This design was run with modified .lib files in place of the original ASAP7 PDK's. Gate delays, capacitances and power were changed (see the excerpt below), so these are not the results of the original ASAP7. The PDK's .lef, .gds and wire RC files are unchanged.

===== src/rtl/spiral_plotter.sv =====
// spiral_plotter: walks a rectangular spiral over the frame, one pixel
// write per DRAW cycle, with a pausable inter-pixel wait.
module spiral_plotter #(
  parameter int X_W         = 8,
  parameter int Y_W         = 7,
  parameter int X_MAX       = 159,
  parameter int Y_MAX       = 119,
  parameter int COLOR_W     = 9,
  parameter int DELAY_TICKS = 88607,
  parameter int CNT_W       = 22
) (
  input  logic               clk,
  input  logic               resetn,
  input  logic               start,
  input  logic               abort,
  input  logic               pause,
  input  logic [1:0]         mode,
  input  logic [COLOR_W-1:0] fixed_color,
  output logic [X_W-1:0]     x,
  output logic [Y_W-1:0]     y,
  output logic [COLOR_W-1:0] color,
  output logic               writeEn,
  output logic               busy,
  output logic               done
);

  typedef enum logic [2:0] {
    S_IDLE, S_INIT, S_DRAW, S_WAIT, S_DONE
  } state_t;

  typedef enum logic [1:0] {
    LEG_D, LEG_R, LEG_U, LEG_L
  } leg_t;

  localparam int LAST_I = (DELAY_TICKS == 0) ? 0 : DELAY_TICKS - 1;
  localparam logic [CNT_W-1:0] CNT_LAST = CNT_W'(LAST_I);

  state_t             state;
  leg_t               leg;
  leg_t               nleg;
  leg_t               mv;
  logic [X_W-1:0]     l, r, x_nx;
  logic [Y_W-1:0]     t, b, y_nx;
  logic [CNT_W-1:0]   cnt;
  logic               ccw_q;
  logic               fix_q;
  logic [COLOR_W-1:0] fcol_q;
  logic               last;
  logic               empty;
  logic [8:0]         pat;

  always_comb begin
    last  = 1'b0;
    nleg  = leg;
    unique case (leg)
      LEG_D: begin
        last = (y == b);
        nleg = ccw_q ? LEG_L : LEG_R;
      end
      LEG_R: begin
        last = (x == r);
        nleg = ccw_q ? LEG_D : LEG_U;
      end
      LEG_U: begin
        last = (y == t);
        nleg = ccw_q ? LEG_R : LEG_L;
      end
      LEG_L: begin
        last = (x == l);
        nleg = ccw_q ? LEG_U : LEG_D;
      end
    endcase
    // vertical legs shrink a column bound, horizontal legs a row bound
    empty = (leg == LEG_D || leg == LEG_U) ? (l == r) : (t == b);
    mv    = last ? nleg : leg;
    x_nx  = x;
    y_nx  = y;
    unique case (mv)
      LEG_D: y_nx = y + 1'b1;
      LEG_R: x_nx = x + 1'b1;
      LEG_U: y_nx = y - 1'b1;
      LEG_L: x_nx = x - 1'b1;
    endcase
  end

  assign pat = {x[4:2] ^ y[4:2], x[3:1] ^ y[3:1], x[2:0] ^ y[2:0]};
  assign color = fix_q ? fcol_q : COLOR_W'(pat);

  assign writeEn = (state == S_DRAW);
  assign done    = (state == S_DONE);
  assign busy    = (state == S_INIT) || (state == S_DRAW)
                || (state == S_WAIT);

  always_ff @(posedge clk or negedge resetn) begin
    if (!resetn) begin
      state  <= S_IDLE;
      leg    <= LEG_D;
      x      <= '0;
      y      <= '0;
      l      <= '0;
      r      <= '0;
      t      <= '0;
      b      <= '0;
      cnt    <= '0;
      ccw_q  <= 1'b0;
      fix_q  <= 1'b0;
      fcol_q <= '0;
    end else if (abort && state != S_IDLE) begin
      state <= S_IDLE;
      cnt   <= '0;
    end else begin
      unique case (state)
        S_IDLE: begin
          if (start && !abort) begin
            ccw_q  <= mode[0];
            fix_q  <= mode[1];
            fcol_q <= fixed_color;
            state  <= S_INIT;
          end
        end
        S_INIT: begin
          x     <= '0;
          y     <= '0;
          l     <= '0;
          r     <= X_W'(X_MAX);
          t     <= '0;
          b     <= Y_W'(Y_MAX);
          leg   <= ccw_q ? LEG_R : LEG_D;
          state <= S_DRAW;
        end
        S_DRAW: begin
          cnt <= '0;
          if (last && empty) begin
            state <= S_DONE;
          end else begin
            if (last) begin
              leg <= nleg;
              unique case (leg)
                LEG_D: if (ccw_q) r <= r - 1'b1;
                       else       l <= l + 1'b1;
                LEG_R: if (ccw_q) t <= t + 1'b1;
                       else       b <= b - 1'b1;
                LEG_U: if (ccw_q) l <= l + 1'b1;
                       else       r <= r - 1'b1;
                LEG_L: if (ccw_q) b <= b - 1'b1;
                       else       t <= t + 1'b1;
              endcase
            end
            x     <= x_nx;
            y     <= y_nx;
            state <= (DELAY_TICKS == 0) ? S_DRAW : S_WAIT;
          end
        end
        S_WAIT: begin
          if (!pause) begin
            if (cnt == CNT_LAST) begin
              cnt   <= '0;
              state <= S_DRAW;
            end else begin
              cnt <= cnt + 1'b1;
            end
          end
        end
        S_DONE: state <= S_IDLE;
        default: state <= S_IDLE;
      endcase
    end
  end

endmodule


===== config.mk =====
export PLATFORM = asap7
export DESIGN_NAME = spiral_plotter
export DESIGN_NICKNAME = d
export VERILOG_FILES = /design/src/rtl/spiral_plotter.sv
export SDC_FILE = /design/constraint.sdc
export NUM_CORES = 1
export LEC_CHECK = 0
export BUFFER_PORTS_ARGS = -buffer_cell BUFx3_ASAP7_75t_R
export CAP_MARGIN = 40
export CORE_MARGIN = 1.5
export CORE_UTILIZATION = 56
export CORNER = TC
export DETAILED_ROUTE_END_ITERATION = 16
export PLACE_DENSITY = 0.79
export SLEW_MARGIN = 15
export SYNTH_ARGS = -nofsm -noshare
export SYNTH_HDL_FRONTEND = slang
export SYNTH_SLANG_ARGS = --single-unit
export TC_NLDM_LIB_FILES = /design/modified/asap7sc7p5t_AO_RVT_TT_nldm_211120.lib /design/modified/asap7sc7p5t_INVBUF_RVT_TT_nldm_220122.lib /design/modified/asap7sc7p5t_OA_RVT_TT_nldm_211120.lib /design/modified/asap7sc7p5t_SIMPLE_RVT_TT_nldm_211120.lib /design/modified/asap7sc7p5t_SEQ_RVT_TT_nldm_220123.lib

===== constraint.sdc =====
# times in ps, capacitances in fF
create_clock -name clk -period 370 [get_ports clk]
set_clock_uncertainty 15 [all_clocks]
set_input_delay 18.5 -clock clk [delete_from_list [all_inputs] [get_ports clk]]
set_output_delay 18.5 -clock clk [all_outputs]
set_load 1 [all_outputs]

===== asap7_excerpts/config.mk =====
# From asap7/config.mk (excerpt)
# The design's config.mk overrides what is set with ?=.
export DONT_USE_CELLS          = *x1p*_ASAP7* *xp*_ASAP7*
export DONT_USE_CELLS          += SDF* ICG*
export IO_PLACER_H             ?= M4
export IO_PLACER_V             ?= M5
export MIN_ROUTING_LAYER       ?= M2
export MIN_CLK_ROUTING_LAYER   ?= M4
export MAX_ROUTING_LAYER       ?= M7

===== asap7_excerpts/tech.lef =====
# From asap7/lef/asap7_tech_1x_201209.lef (excerpt)
LAYER M2
  TYPE ROUTING ;
  DIRECTION HORIZONTAL ;
  WIDTH 0.018 ;
  PITCH 0.045 0.036 ;
END M2
LAYER M3
  TYPE ROUTING ;
  DIRECTION VERTICAL ;
  PITCH 0.036 ;
  WIDTH 0.018 ;
END M3
LAYER M4
  TYPE ROUTING ;
  DIRECTION HORIZONTAL ;
  PITCH 0.048 ;
  WIDTH 0.024 ;
END M4
LAYER M5
  TYPE ROUTING ;
  DIRECTION VERTICAL ;
  PITCH 0.048 ;
  WIDTH 0.024 ;
END M5
LAYER M6
  TYPE ROUTING ;
  DIRECTION HORIZONTAL ;
  PITCH 0.064 ;
  WIDTH 0.032 ;
END M6
LAYER M7
  TYPE ROUTING ;
  DIRECTION VERTICAL ;
  PITCH 0.064 ;
  WIDTH 0.032 ;
  TYPE ROUTING ;
  DIRECTION VERTICAL ;
END M7
# From asap7/lef/asap7sc7p5t_28_R_1x_220121a.lef (excerpt)
SITE asap7sc7p5t
  CLASS CORE ;
  SIZE 0.054 BY 0.270 ;
END asap7sc7p5t

===== asap7_excerpts/setRC.tcl =====
# From asap7/setRC.tcl (excerpt)
# kohm/um and fF/um, for estimates until the routed wires are extracted.
set_layer_rc -layer M2 -resistance 4.62311E-02 -capacitance 1.84542E-01
set_layer_rc -layer M3 -resistance 3.63251E-02 -capacitance 1.53955E-01
set_layer_rc -layer M4 -resistance 2.03083E-02 -capacitance 1.89434E-01
set_layer_rc -layer M5 -resistance 1.93005E-02 -capacitance 1.71593E-01
set_layer_rc -layer M6 -resistance 1.18619E-02 -capacitance 1.76146E-01
set_layer_rc -layer M7 -resistance 1.25311E-02 -capacitance 1.47030E-01
set_wire_rc -signal -resistance 3.23151E-02 -capacitance 1.73323E-01
set_wire_rc -clock -resistance 5.13971E-02 -capacitance 1.44549E-01

===== asap7_excerpts/modified/cells.lib =====
/* modified .lib (not the original values) */
/* An excerpt, not the whole library; the values are the modified ones that the flow read. Cells:
   for some kinds of gate, the type with the most total area after synthesis of the first run. Some
   cells of the worst setup path after layout of the first run are included. Delay tables are given
   for some arcs of that path, cut to the rows and columns near its slews and loads. Of an arc's
   conditions, only those that set its delay on the path are kept. Further tables are examples, with
   their first few index points only. Units and nominal conditions, the same in each file, are given
   once. Everything else is left out. */
/* /design/modified/asap7sc7p5t_AO_RVT_TT_nldm_211120.lib (modified) */
library (asap7sc7p5t_AO_RVT_TT_nldm_211120) {
  delay_model : table_lookup;
  capacitive_load_unit (1,ff);
  leakage_power_unit : "1pW";
  time_unit : "1ps";
  voltage_unit : "1V";
  nom_voltage : 0.7;
  lu_table_template (delay_template_7x7_x1) {
    variable_1 : input_net_transition;
    variable_2 : total_output_net_capacitance;
  }
  power_lut_template (power_template_7x7_x1) {
    variable_1 : input_transition_time;
    variable_2 : total_output_net_capacitance;
  }
  cell (AO21x1_ASAP7_75t_R) {
    area : 0.08748;
    leakage_power () {
      value : 61.8798;
    }
    pin (Y) {
      direction : output;
      function : "(A1 * A2) + (B)";
      internal_power () {
        related_pin : "B";
        when : "(!A1 * !A2)";
        rise_power (power_template_7x7_x1) {
          index_1 ("5, 10, 20");
          index_2 ("0.72, 1.44, 2.88");
          values ( \
            "0.057611, 0.0599218, 0.0618136", \
            "0.0552398, 0.0574201, 0.0593815", \
            "0.0529165, 0.054754, 0.0572291" \
          );
        }
      }
    }
    pin (A1) {
      direction : input;
      capacitance : 0.578266;
    }
    pin (A2) {
      direction : input;
      capacitance : 0.592821;
    }
    pin (B) {
      direction : input;
      capacitance : 0.593566;
    }
  }
  cell (AO22x2_ASAP7_75t_R) {
    area : 0.1458;
    pin (Y) {
      direction : output;
      function : "(A1 * A2) + (B1 * B2)";
      timing () {
        related_pin : "B1";
        timing_sense : positive_unate;
        timing_type : combinational;
        when : "(!A1 * A2 * B2)";
        cell_rise (delay_template_7x7_x1) {
          index_1 ("5, 10");
          index_2 ("1.44, 2.88, 5.76");
          values ( \
            "14.5009, 17.0837, 21.4979", \
            "15.2843, 17.8639, 22.279" \
          );
        }
      }
    }
    pin (A1) {
      direction : input;
      capacitance : 0.530602;
    }
    pin (A2) {
      direction : input;
      capacitance : 0.581025;
    }
    pin (B1) {
      direction : input;
      capacitance : 0.567953;
    }
    pin (B2) {
      direction : input;
      capacitance : 0.608287;
    }
  }
}
/* /design/modified/asap7sc7p5t_INVBUF_RVT_TT_nldm_220122.lib (modified) */
library (asap7sc7p5t_INVBUF_RVT_TT_nldm_211120) {
  lu_table_template (delay_template_7x7_x1) {
    variable_1 : input_net_transition;
    variable_2 : total_output_net_capacitance;
  }
  cell (BUFx2_ASAP7_75t_R) {
    area : 0.0729;
    leakage_power () {
      value : 92.7697;
    }
    pin (Y) {
      direction : output;
      function : "A";
      timing () {
        related_pin : "A";
        timing_sense : positive_unate;
        timing_type : combinational;
        cell_rise (delay_template_7x7_x1) {
          index_1 ("5, 10");
          index_2 ("1.44, 2.88");
          values ( \
            "15.768, 18.8551", \
            "17.4231, 20.4454" \
          );
        }
      }
    }
    pin (A) {
      direction : input;
      capacitance : 0.438109;
    }
  }
  cell (INVx1_ASAP7_75t_R) {
    area : 0.04374;
    leakage_power () {
      value : 48.6009;
    }
    pin (Y) {
      direction : output;
      function : "!A";
    }
    pin (A) {
      direction : input;
      capacitance : 0.464946;
    }
  }
  cell (INVx2_ASAP7_75t_R) {
    area : 0.05832;
    pin (Y) {
      direction : output;
      function : "!A";
      timing () {
        related_pin : "A";
        timing_sense : negative_unate;
        timing_type : combinational;
        cell_fall (delay_template_7x7_x1) {
          index_1 ("40, 80");
          index_2 ("5.76, 11.52");
          values ( \
            "23.0199, 33.0249", \
            "31.0085, 44.4315" \
          );
        }
      }
    }
    pin (A) {
      direction : input;
      capacitance : 0.894607;
    }
  }
}
/* /design/modified/asap7sc7p5t_OA_RVT_TT_nldm_211120.lib (modified) */
library (asap7sc7p5t_OA_RVT_TT_nldm_211120) {
  lu_table_template (delay_template_7x7_x1) {
    variable_1 : input_net_transition;
    variable_2 : total_output_net_capacitance;
  }
  power_lut_template (power_template_7x7_x1) {
    variable_1 : input_transition_time;
    variable_2 : total_output_net_capacitance;
  }
  cell (OA21x2_ASAP7_75t_R) {
    area : 0.10206;
    leakage_power () {
      value : 136.923;
    }
    pin (Y) {
      direction : output;
      function : "(A1 * B) + (A2 * B)";
      timing () {
        related_pin : "B";
        timing_sense : positive_unate;
        timing_type : combinational;
        when : "(A1 * !A2)";
        cell_fall (delay_template_7x7_x1) {
          index_1 ("20, 40");
          index_2 ("1.44, 2.88, 5.76");
          values ( \
            "13.1614, 14.9225, 17.9745", \
            "16.7528, 18.5808, 21.6868" \
          );
        }
      }
      internal_power () {
        related_pin : "B";
        when : "(!A1 * A2)";
        rise_power (power_template_7x7_x1) {
          index_1 ("5, 10, 20");
          index_2 ("1.44, 2.88");
          values ( \
            "0.176781, 0.185324", \
            "0.173012, 0.181298", \
            "0.168753, 0.172589" \
          );
        }
      }
    }
    pin (A1) {
      direction : input;
      capacitance : 0.604606;
    }
    pin (A2) {
      direction : input;
      capacitance : 0.637531;
    }
    pin (B) {
      direction : input;
      capacitance : 0.624193;
    }
  }
}
/* /design/modified/asap7sc7p5t_SIMPLE_RVT_TT_nldm_211120.lib (modified) */
library (asap7sc7p5t_SIMPLE_RVT_TT_nldm_211120) {
  lu_table_template (delay_template_7x7_x1) {
    variable_1 : input_net_transition;
    variable_2 : total_output_net_capacitance;
  }
  cell (AND3x1_ASAP7_75t_R) {
    area : 0.08748;
    leakage_power () {
      value : 74.5624;
    }
    pin (Y) {
      direction : output;
      function : "(A * B * C)";
      timing () {
        related_pin : "A";
        timing_sense : positive_unate;
        timing_type : combinational;
        cell_rise (delay_template_7x7_x1) {
          index_1 ("5, 10, 20");
          index_2 ("0.72, 1.44");
          values ( \
            "15.7703, 18.4936", \
            "16.7033, 19.4607", \
            "18.7669, 21.445" \
          );
        }
      }
    }
    pin (A) {
      direction : input;
      capacitance : 0.507189;
    }
    pin (B) {
      direction : input;
      capacitance : 0.475593;
    }
    pin (C) {
      direction : input;
      capacitance : 0.474969;
    }
  }
  cell (FAx1_ASAP7_75t_R) {
    area : 0.20412;
    leakage_power () {
      value : 176.117;
    }
    pin (CON) {
      direction : output;
      function : "(!A * !B) + (!A * !CI) + (!B * !CI)";
      timing () {
        related_pin : "CI";
        timing_sense : negative_unate;
        timing_type : combinational;
        when : "(!A * B)";
        cell_rise (delay_template_7x7_x1) {
          index_1 ("10, 20, 40");
          index_2 ("0.72, 1.44");
          values ( \
            "19.2694, 24.8425", \
            "22.1667, 27.8235", \
            "28.3034, 34.1605" \
          );
        }
      }
    }
    pin (SN) {
      direction : output;
      function : "(A * B * !CI) + (A * !B * CI) + (!A * B * CI) + (!A * !B * !CI)";
    }
    pin (A) {
      direction : input;
      capacitance : 1.40676;
    }
    pin (B) {
      direction : input;
      capacitance : 1.53747;
    }
    pin (CI) {
      direction : input;
      capacitance : 1.15073;
    }
  }
  cell (NAND2x1_ASAP7_75t_R) {
    area : 0.08748;
    leakage_power () {
      value : 62.9525;
    }
    pin (Y) {
      direction : output;
      function : "(!A) + (!B)";
      timing () {
        related_pin : "A";
        timing_sense : negative_unate;
        timing_type : combinational;
        cell_rise (delay_template_7x7_x1) {
          index_1 ("40, 80");
          index_2 ("2.88, 5.76, 11.52");
          values ( \
            "29.2521, 39.7867, 60.3299", \
            "39.9964, 53.0957, 74.2805" \
          );
        }
      }
    }
    pin (A) {
      direction : input;
      capacitance : 0.871361;
    }
    pin (B) {
      direction : input;
      capacitance : 0.871491;
    }
  }
  cell (NOR2x1_ASAP7_75t_R) {
    area : 0.08748;
    leakage_power () {
      value : 44.3139;
    }
    pin (Y) {
      direction : output;
      function : "(!A * !B)";
      timing () {
        related_pin : "A";
        timing_sense : negative_unate;
        timing_type : combinational;
        cell_rise (delay_template_7x7_x1) {
          index_1 ("5, 10");
          index_2 ("0.72, 1.44");
          values ( \
            "5.12787, 6.67802", \
            "5.95863, 7.52101" \
          );
        }
      }
    }
    pin (A) {
      direction : input;
      capacitance : 0.961306;
    }
    pin (B) {
      direction : input;
      capacitance : 0.976493;
    }
  }
  cell (OR3x1_ASAP7_75t_R) {
    area : 0.08748;
    leakage_power () {
      value : 100.762;
    }
    pin (Y) {
      direction : output;
      function : "(A) + (B) + (C)";
      timing () {
        related_pin : "A";
        timing_sense : positive_unate;
        timing_type : combinational;
        cell_rise (delay_template_7x7_x1) {
          index_1 ("10, 20");
          index_2 ("2.88, 5.76");
          values ( \
            "16.7019, 24.6983", \
            "18.724, 26.7379" \
          );
        }
      }
    }
    pin (A) {
      direction : input;
      capacitance : 0.597424;
    }
    pin (B) {
      direction : input;
      capacitance : 0.558593;
    }
    pin (C) {
      direction : input;
      capacitance : 0.558881;
    }
  }
  cell (TIEHIx1_ASAP7_75t_R) {
    area : 0.04374;
    leakage_power () {
      value : 0.78915;
    }
    pin (H) {
      direction : output;
      function : "1";
    }
  }
  cell (XNOR2x2_ASAP7_75t_R) {
    area : 0.16038;
    pin (Y) {
      direction : output;
      function : "(A * B) + (!A * !B)";
      timing () {
        related_pin : "B";
        timing_sense : negative_unate;
        timing_type : combinational;
        when : "!A";
        cell_rise (delay_template_7x7_x1) {
          index_1 ("5, 10");
          index_2 ("1.44, 2.88");
          values ( \
            "21.4327, 23.9426", \
            "22.6004, 25.0935" \
          );
        }
      }
    }
    pin (A) {
      direction : input;
      capacitance : 0.865663;
    }
    pin (B) {
      direction : input;
      capacitance : 0.83691;
    }
  }
  cell (XOR2x2_ASAP7_75t_R) {
    area : 0.16038;
    leakage_power () {
      value : 126.826;
    }
    pin (Y) {
      direction : output;
      function : "(A * !B) + (!A * B)";
    }
    pin (A) {
      direction : input;
      capacitance : 0.819545;
    }
    pin (B) {
      direction : input;
      capacitance : 0.865108;
    }
  }
}
/* /design/modified/asap7sc7p5t_SEQ_RVT_TT_nldm_220123.lib (modified) */
library (asap7sc7p5t_SEQ_RVT_TT_nldm_220123) {
  lu_table_template (delay_template_7x7) {
    variable_1 : input_net_transition;
    variable_2 : total_output_net_capacitance;
  }
  power_lut_template (passive_power_template_7x1) {
    variable_1 : input_transition_time;
  }
  cell (DFFASRHQNx1_ASAP7_75t_R) {
    area : 0.37908;
    leakage_power () {
      value : 239.501;
    }
    pin (QN) {
      direction : output;
      function : "IQN";
      timing () {
        related_pin : "CLK";
        timing_sense : non_unate;
        timing_type : rising_edge;
        cell_rise (delay_template_7x7) {
          index_1 ("20, 40, 80");
          index_2 ("5.76, 11.52");
          values ( \
            "50.5182, 65.0976", \
            "53.8651, 68.43", \
            "58.6065, 73.182" \
          );
        }
      }
    }
    pin (CLK) {
      direction : input;
      capacitance : 0.36569;
      internal_power () {
        when : "(!D * !RESETN * !SETN * !QN)";
        rise_power (passive_power_template_7x1) {
          index_1 ("5, 10, 20");
          values ( \
            "0.269684, 0.266749, 0.26182" \
          );
        }
      }
    }
    pin (D) {
      direction : input;
      capacitance : 0.443726;
    }
    pin (RESETN) {
      direction : input;
      capacitance : 0.584434;
    }
    pin (SETN) {
      direction : input;
      capacitance : 0.852766;
    }
    ff (IQN,IQNN) {
      clear : "!SETN";
      clocked_on : "CLK";
      next_state : "!D";
      preset : "!RESETN";
    }
  }
}

# results with the modified .lib
* Yosys cells after proc, flatten, opt, wreduce, memory -nomap -nowiden
Index checks and enable logic that the tools add are counted.
** Cells by class
- Reductions and logical operators :: 23
- $add $sub $neg :: 9
- Equality and inequality tests :: 34
- Multiplexer cells :: 52
- Bitwise gates (word level) :: 4
** Operators with widths (count)
- 8-bit case mux with 2 select lines :: 6
- 7-bit case mux with 2 select lines :: 6
- 8-bit 2-to-1 mux :: 9
- 22-bit 2-to-1 mux :: 3
- 7-bit 2-to-1 mux :: 9
- 22-bit case mux with 2 select lines :: 1
- 7-bit AND reduction :: 4
- 3-bit inequality test (second input constant) :: 9
- 8-bit == test :: 3
- 22-bit by 1-bit adder with 22-bit output (second input constant) :: 1
- 22-bit by 17-bit == test with 1-bit output (second input constant) :: 1
- 7-bit == test :: 3
- 8-bit by 1-bit adder with 8-bit output (second input constant) :: 2
- 8-bit by 1-bit subtractor with 8-bit output (second input constant) :: 2
- 3-bit 2-to-1 mux :: 5
- 3-bit by 1-bit inequality test with 1-bit output (second input constant) :: 5
- 7-bit by 1-bit adder with 7-bit output (second input constant) :: 2
- 7-bit by 1-bit subtractor with 7-bit output (second input constant) :: 2
- 2-bit 2-to-1 mux :: 6
- 3-bit case mux with 4 select lines :: 1
- 9-bit 2-to-1 mux :: 1
- 3-bit AND reduction :: 3
- 3-bit XOR :: 3
- 2-bit == test (second input constant) :: 4
- other kinds (21) :: 31
** Storage, ports and cells
- Logic and storage cells :: 134
- Flip-flop bits (word level) :: 83
- Output and inout bits :: 27
- Input port bits :: 16

* Logic depth before layout (Yosys ltp)
Gate-level depths: netlist of the first run.
- Depth after elaboration :: 7
- Gate-level depth with buffers :: 16
- Gate-level depth less buffers :: 13

* Worst setup path before layout of the first run
Ideal clock, no wire load.
- Path kind :: reg-to-reg
- Start :: reg leg[1]
- End :: reg y[4]
- Period minus slack after synthesis :: 369.2 ps
- Arrival :: 343.2 ps
- Setup time :: 11.0 ps
- Buffers on the path :: 2
- Cell stages (with the launch flop) :: 16
- Data required time :: 344.0 ps
- Slack :: 0.8 ps
- Path through :: DFFASRHQNx1 -> BUFx6f -> NOR2x1 -> AO21x1 -> XNOR2x2 -> OR5x1 -> NOR2x2 -> AOI22x1 -> BUFx4f -> FAx1 -> INVx1 -> OR3x1 -> AO221x1 -> OA21x2 -> XNOR2x2 -> AO22x2
** On the way
- Word-level cells in the longest chain between the ends :: 7
- Elaborated cells between the ends (all ways) :: 18
- Those cells by class :: 6 x eq/ne; 7 x mux; 5 x reduce/logical
** RTL lines
- start, declared :: RTL line 39 : leg_t leg;
- start signal, assigned :: RTL line 128 : leg <= ccw_q ? LEG_R : LEG_D;
- start signal, assigned :: RTL line 137 : leg <= nleg;
- 2-bit == test, or another cell as far along :: RTL line 55 : unique case (leg)
- 2-bit case mux with 4 select lines / 1-bit case mux with 4 select lines (equally long branches) :: RTL line 55
- 2-bit 2-to-1 mux
- 2-bit == test / 2-bit logical NOT (equally long branches) :: RTL line 78 : unique case (mv)
- 7-bit case mux with 2 select lines :: RTL line 78
- 7-bit 2-to-1 mux :: RTL line 133 : if (last && empty) begin
- 7-bit case mux with 2 select lines :: RTL line 112 : unique case (state)
- end signal, assigned :: RTL line 150 : y <= y_nx;
- end, declared :: RTL line 20 : output logic [Y_W-1:0] y,
Several ways; a longest one is shown, not always the timed one. The select of a mux whose other input is x is not followed.
A chain may end at the register's enable or synchronous reset.

* Worst setup path after layout of the first run
Same ends and word-level chain as after synthesis.

* Cells and area after synthesis of the first run, for the excerpt's cell types
** Instances and area
- DFFASRHQNx1 :: count 83, total area 31.464 µm²
- AO21x1 :: count 55, total area 4.811 µm²
- OA21x2 :: count 40, total area 4.082 µm²
- OR3x1 :: count 38, total area 3.324 µm²
- XOR2x2 :: count 20, total area 3.208 µm²
- AND3x1 :: count 35, total area 3.062 µm²
- XNOR2x2 :: count 19, total area 3.047 µm²
- NAND2x1 :: count 33, total area 2.887 µm²
- NOR2x1 :: count 33, total area 2.887 µm²
- INVx1 :: count 54, total area 2.362 µm²
- BUFx2 :: count 30, total area 2.187 µm²
- AO22x2 :: count 3, total area 0.437 µm²
- FAx1 :: count 2, total area 0.408 µm²
- INVx2 :: count 5, total area 0.292 µm²
- TIEHIx1 :: count 1, total area 0.044 µm²
- types not in the excerpt (33) :: count 206, total area 24.451 µm²
- total :: count 657, total area 88.953 µm²

* Worst setup path after layout of the first run, arc by arc
Extracted parasitics: loads include the wires, and delays are computed at the effective capacitance, not at the whole load.
** Launch
- Path kind :: reg-to-reg
- Launch clock arrival :: 56.2 ps
** Arcs
- DFFASRHQNx1 :: pins CLK->QN, edges rise->rise, wire delay to the input 0.0 ps, slew at the input 20.1 ps, output load 7.73 fF, cell delay 55.2 ps, output arrival 111.5 ps
- INVx2 :: pins A->Y, edges rise->fall, wire delay to the input 0.5 ps, slew at the input 49.5 ps, output load 9.62 fF, cell delay 31.2 ps, output arrival 143.2 ps
- NAND2x1 :: pins A->Y, edges fall->rise, wire delay to the input 2.0 ps, slew at the input 43.6 ps, output load 4.20 fF, cell delay 35.0 ps, output arrival 180.1 ps
- AO21x1 :: pins A2->Y, edges rise->rise, wire delay to the input 0.4 ps, slew at the input 44.8 ps, output load 1.61 fF, cell delay 20.4 ps, output arrival 200.9 ps
- AO221x1 :: pins B1->Y, edges rise->rise, wire delay to the input 0.0 ps, slew at the input 13.2 ps, output load 1.20 fF, cell delay 19.0 ps, output arrival 220.0 ps
- OR3x1 :: pins A->Y, edges rise->rise, wire delay to the input 0.1 ps, slew at the input 12.2 ps, output load 3.57 fF, cell delay 18.8 ps, output arrival 238.9 ps
- AOI22x1 :: pins A2->Y, edges rise->fall, wire delay to the input 0.5 ps, slew at the input 25.0 ps, output load 2.03 fF, cell delay 12.1 ps, output arrival 251.4 ps
- FAx1 :: pins CI->CON, edges fall->rise, wire delay to the input 0.3 ps, slew at the input 19.6 ps, output load 1.18 fF, cell delay 25.6 ps, output arrival 277.4 ps
- INVx1 :: pins A->Y, edges rise->fall, wire delay to the input 0.1 ps, slew at the input 42.0 ps, output load 1.61 fF, cell delay 17.9 ps, output arrival 295.4 ps
- OR3x1 :: pins C->Y, edges fall->fall, wire delay to the input 0.1 ps, slew at the input 20.0 ps, output load 0.60 fF, cell delay 21.4 ps, output arrival 316.8 ps
- AO221x1 :: pins C->Y, edges fall->fall, wire delay to the input 0.0 ps, slew at the input 8.2 ps, output load 3.16 fF, cell delay 27.3 ps, output arrival 344.2 ps
- OA21x2 :: pins B->Y, edges fall->fall, wire delay to the input 0.4 ps, slew at the input 20.2 ps, output load 0.85 fF, cell delay 12.5 ps, output arrival 357.0 ps
- XNOR2x2 :: pins B->Y, edges fall->rise, wire delay to the input 0.1 ps, slew at the input 5.5 ps, output load 0.64 fF, cell delay 20.2 ps, output arrival 377.2 ps
- AO22x2 :: pins B1->Y, edges rise->rise, wire delay to the input 0.0 ps, slew at the input 7.1 ps, output load 0.55 fF, cell delay 13.2 ps, output arrival 390.5 ps
** End of the path
- Arrival :: 390.6 ps
- Data required time :: 402.4 ps
- Slack :: 11.8 ps

# results with the modified .lib
==> flow_summary.ini, run 1 <==
[outcome]
outcome = completed

[timing]
setup_repair_after_global_routing_missed_its_margin = no
layout_min_cycle_time_ps = 358
tns_ps = 0
finalSetupViolations = 0
fmax_ghz = 2.79
slew_headroom_pct = 54.4
final_critical_path_setup_slack_ps = 11.8
slew_violations = 0
layout_worst_path_cycle_share_pct = 96.8
timing_worst_slew_pin_value_ps = 146
hold_viol_final = 0
hold_slack_ps = 4.72

[pwr]
power.share.clock_pct = 18.8
power.sequential.fraction_pct = 39.3
powerDensity_nw_per_um2 = 6750
netSwitchingFraction_pct = 41.7
peakVddDrop_v = 0.00279
switchingPower_mw = 0.281
fin_total_pwr_mw = 0.674
power.static_leakage_nw = 59.7
comb_power_share_pct = 41.9
cell_internal_pwr_mw = 0.393

[place]
preCtsSetupSlack_ps = 17.1
detail_placement_hpwl_um = 1330
placedCellCount = 833
port_buffers = 42
routabilityCongestion = 0.562
placed_cell_area_um2 = 95.1

[layout]
diodes = 0
areaGrowthSynthToFinish_pct = 12.3
final.fill_count = 815
postLayoutCoreUtil_pct = 63.9
fin_area_um2 = 99.9
layoutNonFillerInstCount = 892
fin_nets = 814
layout-drive-gt1-share_pct = 33.9

[cts]
clkLatencyLatePin_ps = 58
cts_max_path_buffers = 2
cts.reportedPaths.clkPinSlew_ps = 22
cts-buffers-inserted = 9
ctsRootBufferMaster = BUFx4
cts_num_sinks = 83
post_cts_resized = 0
htree_num_levels = 3
cts_tree = built

[logic_synthesis]
synth_warnings = 1
postSynthRegisterBits = 83
netlist.area_leader.share_pct = 35.4
synthCells = 657
synth_area_leaders = DFFASRHQNx1, AO21x1, OA21x2
synth_seq_area_share_pct = 35.4
post-synth-top-area-cell = DFFASRHQNx1
synthTopCellsByCount = DFFASRHQNx1, AO21x1, INVx1, OA21x2, OR3x1
ys_async_sr_fraction_pct = 100
synthMostInstantiatedCell = DFFASRHQNx1
mean_instance_size_in_the_synthesized_netlist_um2 = 0.135
synthDistinctLibCells = 48
synth_top_flop_cell = DFFASRHQNx1
syn_area_um2 = 89.0

[drt]
detail-route-antenna-nets = 0
drt-vias-per-instance = 7.46
route.vias.total = 6651
detailedRoute.firstPassIterationCount = 4
routed_wire_length_per_instance_um = 2.04
initial_drt_markers = 203
aggregate_routed_wire_length_um = 1820
drt_drc_violations_left = 0

[global_route]
grt_first_pass_wirelength_um = 2950
maximum_number_of_pins_on_one_net_before_global_route_repair = 51
grt.overflow.total = 0
grt_pass1_vias = 6265
groute.usage.overall_pct = 9.12

[critical_path]
crit_path_top_delay_cell = DFFASRHQNx1
timing.setup.critical_path_class = reg -> reg
critPathArrivalTime_ps = 391
timing.critical_path.fanout_max = 13
worstSetupEndpointType = flip-flop
worstPathCellList = INVx2 > NAND2x1 > AO21x1 > AO221x1 > OR3x1 > AOI22x1 > FAx1 > INVx1 > OR3x1 > AO221x1 > OA21x2 > XNOR2x2 > AO22x2
worst_path_largest_cell_delay_ps = 55
start_kind = flip-flop
timing.critical_path.required_ps = 402

[floorplanning]
core_um2 = 156
io_pins = 43
die_width_um = 15.6
die_h_um = 15.6
num_rows = 46
initial_core_util_pct = 56.9
die_area_um2 = 243

[job]
cap_violations = 0

[worst_hold_path]
min-delay-path-class = in -> reg
[cell families (layout without fill, tap and decap cells)]
| logic type | Yosys count | count (layout) | synth area share [%] |
|---|---|---|---|
| compound gates | 178 | 178 | 22.6 |
| xor+xnor | 41 | 41 | 7.43 |
| fa+ha+maj | 2 | 2 | 0.459 |
| buf+inv | 110 | 171 | 8.57 |
| flops | 83 | 83 | 35.4 |
| other cells | 1 | 83 | 0.0492 |
| simple gates | 242 | 242 | 25.5 |
[routing by layer]
layer	up-vias	routed length, um	track usage, %
M4	39	172	1.96
M7	-	0	0
M1	2477	-	-
M3	415	960	19.5
M2	3720	640	20.2
M6	0	0	0
M5	0	44	2.54
[path summary, 6_finish.rpt]
check                              startpoint                    to  slack, ps  cells after the start
setup / recovery           leg[1]$_DFFE_PN0P_      y[4]$_DFFE_PN0P_         12                     13
hold / removal                          pause  state[0]$_DFFE_PN0P_          5                      6
setup reg to reg           leg[1]$_DFFE_PN0P_      y[4]$_DFFE_PN0P_         12                     13
hold reg to reg              x[6]$_DFFE_PN0P_      x[6]$_DFFE_PN0P_         20                      1
max in group asynchronous              resetn      y[0]$_DFFE_PN0P_        281                      5
min in group asynchronous              resetn     fix_q$_DFFE_PN0P_          5                      5
[critical path, delay by kind of cell, from the launching register on]
kind	cells	cell delay [ps]
flops	1	55
xor+xnor	1	20
simple gates	3	75
compound gates	6	104
fa+ha+maj	1	26
buf+inv	2	49
[power groups by stage]
stage | combinational, mW | clock [mW] | sequential, mW
finish | 0.283 | 0.126 | 0.265
global route | 0.297 | 0.136 | 0.268
CTS | 0.274 | 0.128 | 0.266
detailed placement | 0.261 | 0 | 0.272
global placement | 0.256 | 0 | 0.270
floorplan | 0.249 | 0 | 0.245
[cell type report]
class	instances	area [um^2]	area share, %
clock buffers	12	1.27	1.27
clock inverters	3	0.277	0.277
inverters	62	2.87	2.88
multi-input cells	463	49.8	49.9
flip-flops and latches	83	31.5	31.5
well taps	92	2.68	2.69
tie cells	83	3.63	3.64
repair buffers	94	7.86	7.87
[layout by cell type (no fill, tap or decap), types with 4 or more instances in the layout]
master / n
AND2x2: 21
OAI21x1: 18
NAND2x1: 33
INVx1: 54
AND3x1: 35
OA21x2: 40
XOR2x2: 20
AOI22x1: 9
INVx2: 5
AO211x2: 4
BUFx3: 52
BUFx4: 9
OR3x1: 38
AOI21x1: 16
OR4x1: 22
XNOR2x2: 19
AO21x1: 55
BUFx2: 43
NOR2x1: 33
AND4x1: 9
TIEHIx1: 83
AND5x1: 6
AO22x1: 7
OR2x2: 23
AO32x1: 4
OR5x1: 10
OA211x2: 11
DFFASRHQNx1: 83
[repair_timing]
item                       4_1_cts  5_1_grt
hold buffers                    41        0
setup buffers                    0        3
setup endpoints to repair        0        1
hold endpoints to repair        49        0
[state kept, by name, indices dropped and copies added (netlist names)]
signal	cells
b	7
ccw_q	1
cnt	22
fcol_q	9
fix_q	1
l	8
leg	2
r	8
state	3
t	7
x	8
y	7
(Power assumes the default switching activity.)
==> run 2: changes to the inputs <==
--- a/config.mk
+++ b/config.mk
@@ -7,11 +7,13 @@
 export LEC_CHECK = 0
 export BUFFER_PORTS_ARGS = -buffer_cell BUFx3_ASAP7_75t_R
 export CAP_MARGIN = 40
+export CELL_PAD_IN_SITES_DETAIL_PLACEMENT = 0
+export CELL_PAD_IN_SITES_GLOBAL_PLACEMENT = 2
 export CORE_MARGIN = 1.5
-export CORE_UTILIZATION = 56
+export CORE_UTILIZATION = 38
 export CORNER = TC
 export DETAILED_ROUTE_END_ITERATION = 16
-export PLACE_DENSITY = 0.79
+export PLACE_DENSITY_LB_ADDON = 0.1
 export SLEW_MARGIN = 15
 export SYNTH_ARGS = -nofsm -noshare
 export SYNTH_HDL_FRONTEND = slang
# results with the modified .lib
==> run 2 against run 1 <==
Effect of this change:
- maximum frequency fell by 0.11%
- global-route usage fell by 2.0 points
- wire length rose by 7.6%
- cell area rose by 2.0%
- power rose by 1.7%
- count of clock-buffer cells in the layout fell by 3
- highest routed layer unchanged
- sequential share of layout area fell by 0.63 points
- critical path type unchanged
==> flow_summary.ini, run 2 (synthesized netlist as in run 1, its figures left out) <==
[outcome]
outcome = completed

[layout]
diodes = 0
layoutNonFillerInstCount = 918
final_cell_mix = DFFASRHQNx1, TIEHIx1, AO21x1
fin_area_um2 = 102
largest_register_ffs = 22
layout-drive-gt1-share_pct = 34.4
layout_top_registers = cnt: 22 flops, fcol_q: 9 flops
top_register = cnt
areaGrowthSynthToFinish_pct = 14.6
fin_nets = 819

[drt]
detail-route-antenna-nets = 0
drt_drc_violations_left = 0
route.vias.total = 6570
drt-vias-per-instance = 7.16
routed_wire_length_per_instance_um = 2.13
aggregate_routed_wire_length_um = 1960
detailedRoute.firstPassIterationCount = 4
initial_drt_markers = 154

[timing]
slew_violations = 0
slew_headroom_pct = 54.1
tns_ps = 0
hold_slack_ps = 3.69
fmax_ghz = 2.79
hold_viol_final = 0
timing_worst_slew_pin_value_ps = 147
setup_repair_after_global_routing_missed_its_margin = no
final_critical_path_setup_slack_ps = 11.4
finalSetupViolations = 0
layout_min_cycle_time_ps = 359
layout_worst_path_cycle_share_pct = 96.9

[pwr]
power.share.clock_pct = 20.1
power.sequential.fraction_pct = 37.3
peakVddDrop_v = 0.00237
switchingPower_mw = 0.297
comb_power_share_pct = 42.6
power.static_leakage_nw = 60.8
cell_internal_pwr_mw = 0.388
powerDensity_nw_per_um2 = 6730
netSwitchingFraction_pct = 43.4

[floorplanning]
num_rows = 56
die_width_um = 18.3
io_pins = 43
die_area_um2 = 335
die_h_um = 18.3
initial_core_util_pct = 38.5
core_um2 = 231

[place]
port_buffers = 42
placedCellCount = 859
routabilityCongestion = 0.557
preCtsSetupSlack_ps = 19.2
detail_placement_hpwl_um = 1440
placed_cell_area_um2 = 96.2

[cts]
clkLatencyLatePin_ps = 59
cts.reportedPaths.clkPinSlew_ps = 26
cts_num_sinks = 83
cts-buffers-inserted = 9
cts_max_path_buffers = 2
ctsRootBufferMaster = BUFx4
post_cts_resized = 0
cts_tree = built
htree_num_levels = 3

[job]
cap_violations = 0

[global_route]
grt.overflow.total = 0
groute.usage.overall_pct = 7.08
grt_pass1_vias = 6196
maximum_number_of_pins_on_one_net_before_global_route_repair = 47
grt_first_pass_wirelength_um = 3150

[critical_path]
worstSetupEndpointType = flip-flop
timing.critical_path.fanout_max = 7
timing.critical_path.required_ps = 402
critPathArrivalTime_ps = 391
timing.setup.critical_path_class = reg -> reg
start_kind = flip-flop

[worst_hold_path]
min-delay-path-class = in -> async
==> run 2: layout make-up <==
class	instances	area, um^2
Timing Repair Buffer	99	8.33
Clock buffer	9	0.919
Inverter	62	2.87
Sequential cell	83	31.5
Fill cell	1236	129
Tap cell	112	3.27
Clock inverter	7	1.60
Multi-Input combinational cell	463	49.8
Tie cell	83	3.63
==> run 2: path summary, 6_finish.rpt <==
path | end | depth (start not counted) | from | slack (ps)
max | y[4]$_DFFE_PN0P_ | 14 | leg[1]$_DFFE_PN0P_ | 11
min reg2reg | x[6]$_DFFE_PN0P_ | 1 | x[6]$_DFFE_PN0P_ | 20
max reg2reg | y[4]$_DFFE_PN0P_ | 14 | leg[1]$_DFFE_PN0P_ | 11
min | fix_q$_DFFE_PN0P_ | 5 | resetn | 4
min in group clk | state[0]$_DFFE_PN0P_ | 6 | pause | 4
max in group asynchronous | b[6]$_DFFE_PN0P_ | 5 | resetn | 270
==> run 2: worst max-delay path, cell delays in order, from the launching register on <==
cell and delay [ps]:
DFFASRHQNx1 47, BUFx3 27, NOR2x1 15, AO21x1 16
XNOR2x2 26, OR5x1 42, NOR2x2 9, AOI22x1 9
FAx1 26, INVx1 19, OR3x1 22, AO221x1 27
OA21x2 12, XNOR2x2 20, AO22x2 13
==> run 2: what timing repair did <==
item,in CTS,in global routing
hold buffers,41,2
hold endpoints to repair,53,2
setup buffers,0,0
==> run 2: power groups by stage <==
stage / combinational (mW) / sequential, mW / clock, mW
after floorplan: 0.249 / 0.245 / 0
after global placement: 0.278 / 0.262 / 0
after detailed placement: 0.280 / 0.262 / 0
after CTS: 0.293 / 0.256 / 0.143
after global routing: 0.309 / 0.259 / 0.150
final: 0.292 / 0.256 / 0.138
==> run 2: per-layer routing <==
layer | routed length (um) | GRT usage, %
M7 | 0 | 0.0501
M6 | 0 | 0.0182
M5 | 36 | 1.53
M4 | 120 | 1.70
M3 | 972 | 14.2
M2 | 828 | 16.9
==> run 2: through the flow <==
stage / utilization, % / total power [mW]
CTS: 44.0 / 0.692
finish: 44.1 / 0.685
global route: 44.1 / 0.718
global placement: 41.5 / 0.540
floorplan: - / 0.494
detailed placement: 41.7 / 0.542
